$ cat src/rtl/crc32_fcs_appender_pkg.sv
// Shared definitions for the CRC32 FCS appender.
//   - stream geometry constants (data/keep/checksum widths, FCS byte count)
//   - FSM state encoding
//   - helpers: keep-mask popcount, thermometer keep mask, FCS byte-lane merge
package crc32_fcs_appender_pkg;

    localparam int DATA_WIDTH = 256;
    localparam int KEEP_WIDTH = DATA_WIDTH / 8;
    localparam int CRC_WIDTH  = 32;
    localparam int FCS_BYTES  = CRC_WIDTH / 8;
    localparam int CNT_WIDTH  = $clog2(KEEP_WIDTH + 1);
    localparam int RES_WIDTH  = $clog2(FCS_BYTES + 1);

    typedef enum logic [1:0] {
        PASS       = 2'd0,
        WAIT_CRC   = 2'd1,
        EMIT_EXTRA = 2'd2
    } fsm_state_t;

    function automatic logic [CNT_WIDTH-1:0] popcount(input logic [KEEP_WIDTH-1:0] keep);
        logic [CNT_WIDTH-1:0] cnt;
        cnt = '0;
        for (int i = 0; i < KEEP_WIDTH; i++) begin
            cnt = cnt + CNT_WIDTH'(keep[i]);
        end
        return cnt;
    endfunction

    // Lowest 'count' bits set; count may range 0..KEEP_WIDTH+FCS_BYTES.
    function automatic logic [KEEP_WIDTH-1:0] keep_mask(input int count);
        logic [KEEP_WIDTH-1:0] mask;
        for (int i = 0; i < KEEP_WIDTH; i++) begin
            mask[i] = (i < count);
        end
        return mask;
    endfunction

    // Bytes below n come from data, bytes n..n+3 carry the checksum
    // (least significant byte first), everything above is zero.
    function automatic logic [DATA_WIDTH-1:0] merge_fcs(input logic [DATA_WIDTH-1:0] data,
                                                       input int n,
                                                       input logic [CRC_WIDTH-1:0] crc);
        logic [DATA_WIDTH-1:0] res;
        res = '0;
        for (int i = 0; i < KEEP_WIDTH; i++) begin
            if (i < n) begin
                res[i*8 +: 8] = data[i*8 +: 8];
            end else if (i - n < FCS_BYTES) begin
                res[i*8 +: 8] = 8'(crc >> (8 * (i - n)));
            end
        end
        return res;
    endfunction

endpackage

$ cat src/rtl/crc32_fcs_appender_fcs_merge.sv
// Combinational FCS merge for the last beat of a frame.
//   hold_data      : stored last input beat
//   hold_count     : number of valid bytes in that beat (n)
//   crc            : checksum of the frame
//   merged_data/keep/last : beat to emit on the checksum handshake
//   residual_data/count   : FCS bytes that did not fit, right-aligned, and how many
module crc32_fcs_appender_fcs_merge
    import crc32_fcs_appender_pkg::*;
(
    input  logic [DATA_WIDTH-1:0] hold_data,
    input  logic [CNT_WIDTH-1:0]  hold_count,
    input  logic [CRC_WIDTH-1:0]  crc,
    output logic [DATA_WIDTH-1:0] merged_data,
    output logic [KEEP_WIDTH-1:0] merged_keep,
    output logic                  merged_last,
    output logic [CRC_WIDTH-1:0]  residual_data,
    output logic [RES_WIDTH-1:0]  residual_count
);

    int n_bytes;

    always_comb begin
        n_bytes     = int'(hold_count);
        merged_data = merge_fcs(hold_data, n_bytes, crc);
        if (n_bytes <= KEEP_WIDTH - FCS_BYTES) begin
            merged_keep    = keep_mask(n_bytes + FCS_BYTES);
            merged_last    = 1'b1;
            residual_data  = '0;
            residual_count = '0;
        end else begin
            // Only KEEP_WIDTH-n FCS bytes fit; the rest spill into an extra beat.
            merged_keep    = '1;
            merged_last    = 1'b0;
            residual_data  = crc >> (8 * (KEEP_WIDTH - n_bytes));
            residual_count = RES_WIDTH'(n_bytes + FCS_BYTES - KEEP_WIDTH);
        end
    end

endmodule

$ cat src/rtl/crc32_fcs_appender.sv
// Appends the 4-byte FCS to each AXI-Stream frame on the TX path.
//   clk, reset_n                 : clock, asynchronous active-low reset
//   s_data_stream_*              : input frame (tdata/tkeep/tlast, valid/ready)
//   s_crc_stream_*               : one checksum per frame, in frame order
//   m_data_stream_*              : output frame with FCS appended
// Non-last beats pass through with one cycle latency; the last beat is held
// until its checksum arrives, then emitted with the FCS merged in, plus an
// extra beat when the FCS does not fit.
//
// state      | meaning
// PASS       | forwarding beats; last beat is captured into the hold register
// WAIT_CRC   | holding last beat, waiting for the checksum handshake
// EMIT_EXTRA | emitting the FCS bytes that spilled past the last beat
module crc32_fcs_appender
    import crc32_fcs_appender_pkg::*;
(
    input  logic                  clk,
    input  logic                  reset_n,
    input  logic                  s_data_stream_tvalid,
    output logic                  s_data_stream_tready,
    input  logic                  s_data_stream_tlast,
    input  logic [DATA_WIDTH-1:0] s_data_stream_tdata,
    input  logic [KEEP_WIDTH-1:0] s_data_stream_tkeep,
    input  logic                  s_crc_stream_valid,
    output logic                  s_crc_stream_ready,
    input  logic [CRC_WIDTH-1:0]  s_crc_stream_data,
    output logic                  m_data_stream_tvalid,
    input  logic                  m_data_stream_tready,
    output logic                  m_data_stream_tlast,
    output logic [DATA_WIDTH-1:0] m_data_stream_tdata,
    output logic [KEEP_WIDTH-1:0] m_data_stream_tkeep
);

    fsm_state_t state, state_nxt;

    logic                  out_valid;
    logic [DATA_WIDTH-1:0] out_data;
    logic [KEEP_WIDTH-1:0] out_keep;
    logic                  out_last;

    logic [DATA_WIDTH-1:0] hold_data;
    logic [CNT_WIDTH-1:0]  hold_count;
    logic [CRC_WIDTH-1:0]  res_data;
    logic [RES_WIDTH-1:0]  res_count;

    logic [DATA_WIDTH-1:0] merged_data;
    logic [KEEP_WIDTH-1:0] merged_keep;
    logic                  merged_last;
    logic [CRC_WIDTH-1:0]  merged_res_data;
    logic [RES_WIDTH-1:0]  merged_res_count;

    logic                  out_free;
    logic                  data_fire;
    logic                  crc_fire;
    logic                  load_out;
    logic [DATA_WIDTH-1:0] load_data;
    logic [KEEP_WIDTH-1:0] load_keep;
    logic                  load_last;

    crc32_fcs_appender_fcs_merge u_fcs_merge (
        .hold_data      (hold_data),
        .hold_count     (hold_count),
        .crc            (s_crc_stream_data),
        .merged_data    (merged_data),
        .merged_keep    (merged_keep),
        .merged_last    (merged_last),
        .residual_data  (merged_res_data),
        .residual_count (merged_res_count)
    );

    assign out_free  = !out_valid || m_data_stream_tready;
    assign data_fire = s_data_stream_tvalid && s_data_stream_tready;
    assign crc_fire  = s_crc_stream_valid && s_crc_stream_ready;

    always_ff @(posedge clk or negedge reset_n) begin
        if (!reset_n) begin
            state <= PASS;
        end else begin
            state <= state_nxt;
        end
    end

    always_comb begin
        state_nxt = state;
        case (state)
            PASS:       if (data_fire && s_data_stream_tlast) state_nxt = WAIT_CRC;
            WAIT_CRC:   if (crc_fire) state_nxt = merged_last ? PASS : EMIT_EXTRA;
            EMIT_EXTRA: if (out_free) state_nxt = PASS;
            default:    state_nxt = PASS;
        endcase
    end

    always_comb begin
        s_data_stream_tready = 1'b0;
        s_crc_stream_ready   = 1'b0;
        load_out             = 1'b0;
        load_data            = '0;
        load_keep            = '0;
        load_last            = 1'b0;
        case (state)
            PASS: begin
                s_data_stream_tready = out_free;
                if (s_data_stream_tvalid && out_free && !s_data_stream_tlast) begin
                    load_out  = 1'b1;
                    load_data = s_data_stream_tdata;
                    load_keep = s_data_stream_tkeep;
                end
            end
            WAIT_CRC: begin
                s_crc_stream_ready = out_free;
                if (s_crc_stream_valid && out_free) begin
                    load_out  = 1'b1;
                    load_data = merged_data;
                    load_keep = merged_keep;
                    load_last = merged_last;
                end
            end
            EMIT_EXTRA: begin
                if (out_free) begin
                    load_out  = 1'b1;
                    load_data = DATA_WIDTH'(res_data);
                    load_keep = keep_mask(int'(res_count));
                    load_last = 1'b1;
                end
            end
            default: ;
        endcase
    end

    // A beat that drains without a replacement clears only valid; the
    // stale payload is invisible while valid is low.
    always_ff @(posedge clk or negedge reset_n) begin
        if (!reset_n) begin
            out_valid <= 1'b0;
            out_data  <= '0;
            out_keep  <= '0;
            out_last  <= 1'b0;
        end else if (load_out) begin
            out_valid <= 1'b1;
            out_data  <= load_data;
            out_keep  <= load_keep;
            out_last  <= load_last;
        end else if (m_data_stream_tready) begin
            out_valid <= 1'b0;
        end
    end

    always_ff @(posedge clk or negedge reset_n) begin
        if (!reset_n) begin
            hold_data  <= '0;
            hold_count <= '0;
            res_data   <= '0;
            res_count  <= '0;
        end else begin
            if (data_fire && s_data_stream_tlast) begin
                hold_data  <= s_data_stream_tdata;
                hold_count <= popcount(s_data_stream_tkeep);
            end
            if (crc_fire) begin
                res_data  <= merged_res_data;
                res_count <= merged_res_count;
            end
        end
    end

    assign m_data_stream_tvalid = out_valid;
    assign m_data_stream_tdata  = out_data;
    assign m_data_stream_tkeep  = out_keep;
    assign m_data_stream_tlast  = out_last;

endmodule

$ cat config.mk
export PLATFORM = asap7
export DESIGN_NAME = crc32_fcs_appender
export DESIGN_NICKNAME = d
export VERILOG_FILES = /design/src/rtl/crc32_fcs_appender_pkg.sv /design/src/rtl/crc32_fcs_appender_fcs_merge.sv /design/src/rtl/crc32_fcs_appender.sv
export SDC_FILE = /design/constraint.sdc
export NUM_CORES = 1
export LEC_CHECK = 0
export ABC_CLOCK_PERIOD_IN_PS = 920
export BUFFER_PORTS_ARGS = -buffer_cell BUFx2_ASAP7_75t_R
export CAP_MARGIN = 20
export CORE_ASPECT_RATIO = 0.5
export CORE_MARGIN = 1
export CORE_UTILIZATION = 57
export CORNER = BC
export DETAILED_ROUTE_END_ITERATION = 8
export GPL_ROUTABILITY_DRIVEN = 0
export GPL_TIMING_DRIVEN = 0
export PLACE_DENSITY = 0.82
export SYNTH_ARGS = -nofsm -noshare
export SYNTH_HDL_FRONTEND = slang
export SYNTH_SLANG_ARGS = --single-unit
$ cat constraint.sdc
# times in ps, capacitances in fF
create_clock -name clk -period 920 [get_ports clk]
set_input_delay 276 -clock clk [delete_from_list [all_inputs] [get_ports clk]]
set_output_delay 276 -clock clk [all_outputs]
set_load 1 [all_outputs]
After elaboration in Yosys (flattened, before gate mapping):

Index checks and enable logic that the tools add are counted.

* register bits after elaboration: 589
* bits of input ports: 326
* output and inout bits: 292
* word-level logic and storage cells: 320

* add/sub/neg operators: 66
* magnitude comparators: 104
* equal/unequal tests: 5
* shift operators: 33
* muxes and demuxes: 91
* reduce and logical (&&, ||, !) cells: 12

Operator list (count)
* $shr A32 B32 Y8: 32
* $lt A32 B4 Y1 const B: 31
* $pmux W256 S3: 1
* $mux W256: 2
* $mux W8: 64
* $mux W32: 5
* $add A6 B1 Y6: 26
* $lt A5 B7 Y1 const A: 16
* $sub A5 B6 Y7 const A: 16
* $lt A5 B6 Y1 const A: 16
* $pmux W32 S3: 1
* $lt A4 B7 Y1 const A: 8
* $sub A4 B6 Y7 const A: 8
* $lt A4 B6 Y1 const A: 8
* $shr A32 B32 Y32: 1
* $lt A3 B7 Y1 const A: 4
* $sub A3 B6 Y7 const A: 4
* $lt A3 B6 Y1 const A: 4
* $lt A1 B7 Y1 const A: 2
* $lt A2 B7 Y1 const A: 2
* $sub A1 B6 Y7 const A: 2
* $sub A2 B6 Y7 const A: 2
* $lt A1 B6 Y1 const A: 2
* $lt A2 B6 Y1 const A: 2
* other kinds (29): 52

Longest topological paths before layout:

* depth after elaboration: 31
* mapped depth: 20
* depth with buffers taken out: 20

Modules after synthesis:

From an unflattened synthesis, not the netlist that was laid out.

* cell total of the unflattened synthesis: 3381
* area, all modules: 471.634 um2

Modules (own cells, without submodules)
* crc32_fcs_appender: times used 1, cells each 2665, area each 398.486 um2
* crc32_fcs_appender_fcs_merge: times used 1, cells each 716, area each 73.148 um2

Worst setup path before layout:

OpenSTA, ideal clock, no wires.

* path type: input to register
* start point: input s_data_stream_tkeep[7]
* end point: register hold_count[3]
* library setup time: 14.7 ps
* arrival: 764.0 ps
* path slack: 141.3 ps
* stages: 20
* path buffers: 0
* cell sequence: INVx1 > FAx1 > INVx1 > FAx1 > INVx1 > FAx1 > INVx1 > FAx1 > INVx1 > FAx1 > INVx1 > FAx1 > AND2x2 > FAx1 > INVx1 > FAx1 > XOR2x2 > XNOR2x2 > XNOR2x2 > AO21x1

* word-level cells in the longest chain between the ends: 25

Ends and longest elaborated chain
* start, declared: RTL line crc32_fcs_appender.sv:23 `input logic [KEEP_WIDTH-1:0] s_data_stream_tkeep,`
* $add A6 B1 Y6 (25 in a row): RTL line crc32_fcs_appender_pkg.sv:24 `cnt = cnt + CNT_WIDTH'(keep[i]);`
* end signal, assigned: RTL line crc32_fcs_appender.sv:157 `hold_count <= popcount(s_data_stream_tkeep);`
* end, declared: RTL line crc32_fcs_appender.sv:42 `logic [CNT_WIDTH-1:0] hold_count;`

Every way passes these cells.
A chain may end at the register's enable or synchronous reset.

Final worst setup path:

* start point: input s_data_stream_tkeep[13]
* end point: register hold_count[3]

* word-level cells in the longest chain between the ends: 19

Ends and longest elaborated chain (RTL line)
* $add A6 B1 Y6 (19 in a row): crc32_fcs_appender_pkg.sv:24

Every way passes these cells.

==> impl_metrics.env <==
export IMPL_outcome="finished with violations"
export IMPL_violations="slew limit"
export IMPL_finalSetupViolCount=0
export IMPL_ys_flop_type="DFFASRHQNx1"
export IMPL_hold_viol_final=0
export IMPL_skew_ps=8.80
export IMPL_drt_wl_total_um=16500
export IMPL_cp_end_kind="flip-flop"
export IMPL_grt_busiest_layer="M2"
export IMPL_holdPathEnd="m_data_stream_tdata[191]$_DFFE_PN0P_"
export IMPL_synthXorXnorAreaFrac_pct=0.281
export IMPL_drc_errors=0
export IMPL_num_antenna_cells=0
export IMPL_cts_inserted_buffers=27
export IMPL_drt_initial_drc_count=1629
export IMPL_grt_start_max_net_pins=126
export IMPL_worst_pin_slew_ps=368
export IMPL_die_h_um=22.1
export IMPL_clock_path_buffers=3
export IMPL_dp_hpwl_um=13000
export IMPL_grt_usage_pct=20.4
export IMPL_ctsResizeCount=0
export IMPL_whs_path_depth=1
export IMPL_grt_pass1_vias=35000
export IMPL_clk_pin_slew_ps=17
export IMPL_cpMostUsedCell="FAx1"
export IMPL_avgViaCountPerCell=8.88
export IMPL_whs_ps=37.5
export IMPL_synth_comb_area_leader="compound AO/OA/AOI/OAI gates"
export IMPL_max_stage_delay_ps=61
export IMPL_drive_above_1_share_pct=33.7
export IMPL_worst_hold_path_type="reg -> reg"
export IMPL_finalMaxSlewViolations=46
export IMPL_start_util_pct=57.5
export IMPL_cp_start_kind="input pin"
export IMPL_peakVddDrop_mv=3.49
export IMPL_cts_htree_levels=1
export IMPL_die_area_um2=934
export IMPL_r2r_cells=7
export IMPL_ys_ff_latch=589
export IMPL_fp_row_count=74
export IMPL_fin_area_um2=552
export IMPL_worstPathArrival_ps=831
export IMPL_timing_rr_start="hold_count[1]$_DFFE_PN0P_"
export IMPL_cp_slowest_cell="FAx1"
export IMPL_nets=4706
export IMPL_insertion_delay_ps=82
export IMPL_hold_start="hold_data[191]$_DFFE_PN0P_"
export IMPL_finalCritPeriodShare_pct=83.7
export IMPL_yosysSeqAreaShare_pct=48.4
export IMPL_syn_avg_cell_area_um2=0.148
export IMPL_yosys_warnings=1
export IMPL_worstPathMaxFanout=4
export IMPL_cts_setup_buffers=0
export IMPL_design_power_total_uw=5370
export IMPL_synthArstFlopShare_pct=100
export IMPL_timing_fmax_mhz=1300
export IMPL_drt_pass1_iterations=4
export IMPL_r2r_slack_ps=642
export IMPL_p_leak_uw=0.254
export IMPL_grt_pass1_wl_um=22600
export IMPL_cts_num_sinks=589
export IMPL_worst_slack_ps=150
export IMPL_cts_tree="built"
export IMPL_period_needed_ps=770
export IMPL_post_drt_wl_per_cell_um=3.61
export IMPL_fin_util_pct=68.8
export IMPL_die_w_um=42.2
export IMPL_synthAdderAreaFrac_pct=1.15
export IMPL_grtUsagem4_pct=11.4
export IMPL_path_cells="BUFx2 > INVx1 > FAx1 > FAx1 > FAx1 > INVx1 > FAx1 > INVx1 > FAx1 > INVx1 > FAx1 > AND2x2 > FAx1 > INVx1 > FAx1 > XOR2x2 > XNOR2x2 > XNOR2x2 > AO21x1"
export IMPL_area_growth_pct=19.6
export IMPL_synthCells=3119
export IMPL_ys_types=47
export IMPL_synthSimpleGateAreaFrac_pct=12.2
export IMPL_drtAntennaViolNets=0
export IMPL_p_per_area_nw_per_um2=9730
export IMPL_r2r_end="m_data_stream_tdata[203]$_DFFE_PN0P_"
export IMPL_clockRootBuffer="BUFx8"
export IMPL_synth_compound_area_share_pct=28.5
export IMPL_grt_use_m2_pct=41.0
export IMPL_use_m3_pct=40.2
export IMPL_slew_headroom_pct=-15.0
export IMPL_coreArea_um2=803
export IMPL_critical_path_class="in -> reg"
export IMPL_vias=40525
export IMPL_dpl_cell_area_um2=540
export IMPL_syn_area_um2=461
export IMPL_ios=618
export IMPL_grt_ovfl_total=0
export IMPL_cap_violations=0
export IMPL_io_buffers=615
export IMPL_cp_required_ps=981
export IMPL_place_ws_ps=80.7
export IMPL_holdBufCountCts=0
export IMPL_rsz0062_at_grt="false"
[per-stage QoR]
| stage | setup TNS, ps | instances |
|---|---|---|
| finish | 0 | 4563 |
| global route | 0 | 4563 |
| CTS | 0 | 4563 |
| detailed placement | 0 | 4513 |
| global placement | -57875 | 4508 |
| floorplan | 0 | 3707 |
[registers in the layout, indices dropped and copies added, names as in the netlist]
register / cells
res_data: 32
hold_data: 256
res_count: 3
m_data_stream_tvalid: 1
hold_count: 6
m_data_stream_tlast: 1
m_data_stream_tdata: 256
m_data_stream_tkeep: 32
state: 2
[layer usage]
layer | wire, um | share of wire (%)
M3 | 7470 | 45
M2 | 3980 | 24
M6 | 116 | 0.70
M7 | 31 | 0.19
M4 | 3620 | 22
M5 | 1270 | 7.7
[cell families (layout without fill, tap and decap cells)]
group                      count (synthesis)  in the layout
adders and majority gates                 27             27
DFF                                      589            589
AOI/OAI and AO/OA                       1100           1100
other                                      1            589
and+or+nand+nor                          626            626
buffers and inverters                    768           1438
xor gates and xnor gates                   8              8
[placed cells by master (no fill, tap or decap), types with 73 or more instances in the layout]
cell	instances
OR3x1	73
OA211x2	82
AO221x1	82
AO21x1	374
OAI22x1	81
NAND2x1	85
AND2x2	110
AO222x2	90
DFFASRHQNx1	589
BUFx2	758
NOR2x1	225
TIEHIx1	589
OA21x2	122
INVx1	532
[critical path, delay by kind of cell]
kind	cells	cell delay, ps
simple gates	1	29
xor+xnor	3	75
buf+inv	6	87
compound gates	1	13
fa+ha+maj	8	347
[power breakdown]
| part | switching [uW] | internal [uW] | total [uW] | leakage (uW) |
|---|---|---|---|---|
| registers | 250 | 1580 | 1830 | 0.0669 |
| logic | 1580 | 1290 | 2870 | 0.176 |
| clock network | 358 | 310 | 668 | 0.0109 |
[cell usage after synthesis (22+ instances only)]
| master | n | area [um2] |
|---|---|---|
| DFFASRHQNx1 | 589 | 223 |
| INVx1 | 532 | 23.3 |
| AO21x1 | 374 | 32.7 |
| NOR2x1 | 225 | 19.7 |
| BUFx2 | 143 | 10.4 |
| OA21x2 | 122 | 12.5 |
| AND2x2 | 110 | 9.62 |
| AO222x2 | 90 | 15.7 |
| NAND2x1 | 85 | 7.44 |
| AO221x1 | 82 | 12.0 |
| OA211x2 | 82 | 9.56 |
| OAI22x1 | 81 | 11.8 |
| OR3x1 | 73 | 6.39 |
| BUFx3 | 60 | 5.25 |
| OAI21x1 | 58 | 6.77 |
| OR2x2 | 57 | 4.99 |
| AOI21x1 | 41 | 4.78 |
| AO32x1 | 35 | 4.08 |
| AND3x1 | 32 | 2.80 |
| OA222x2 | 32 | 5.60 |
| OA22x2 | 28 | 4.08 |
| FAx1 | 24 | 4.90 |
| BUFx6f | 22 | 3.21 |
[worst max path at each step]
stage	start	slack (ps)	cells past startpoint	to
floorplan	s_data_stream_tkeep[7]	141	20	hold_count[3]$_DFFE_PN0P_
global placement	reset_n	-168	1	m_data_stream_tdata[4]$_DFFE_PN0P_
detailed placement	s_data_stream_tkeep[13]	81	19	hold_count[3]$_DFFE_PN0P_
CTS	s_data_stream_tkeep[13]	156	19	hold_count[3]$_DFFE_PN0P_
global route	s_data_stream_tkeep[13]	139	19	hold_count[3]$_DFFE_PN0P_
finish	s_data_stream_tkeep[13]	150	19	hold_count[3]$_DFFE_PN0P_
[final cells by class]
cell class | instances | area, um2
Inverter | 533 | 23.3
Timing Repair Buffer | 620 | 47.0
Clock buffer | 34 | 9.52
Tap cell | 186 | 5.42
Sequential cell | 589 | 223
Tie cell | 589 | 25.8
Fill cell | 4105 | 251
Clock inverter | 16 | 2.74
Multi-Input combinational cell | 1761 | 194
Buffer | 235 | 20.6
Note: power is estimated with default switching activity, not from simulation.
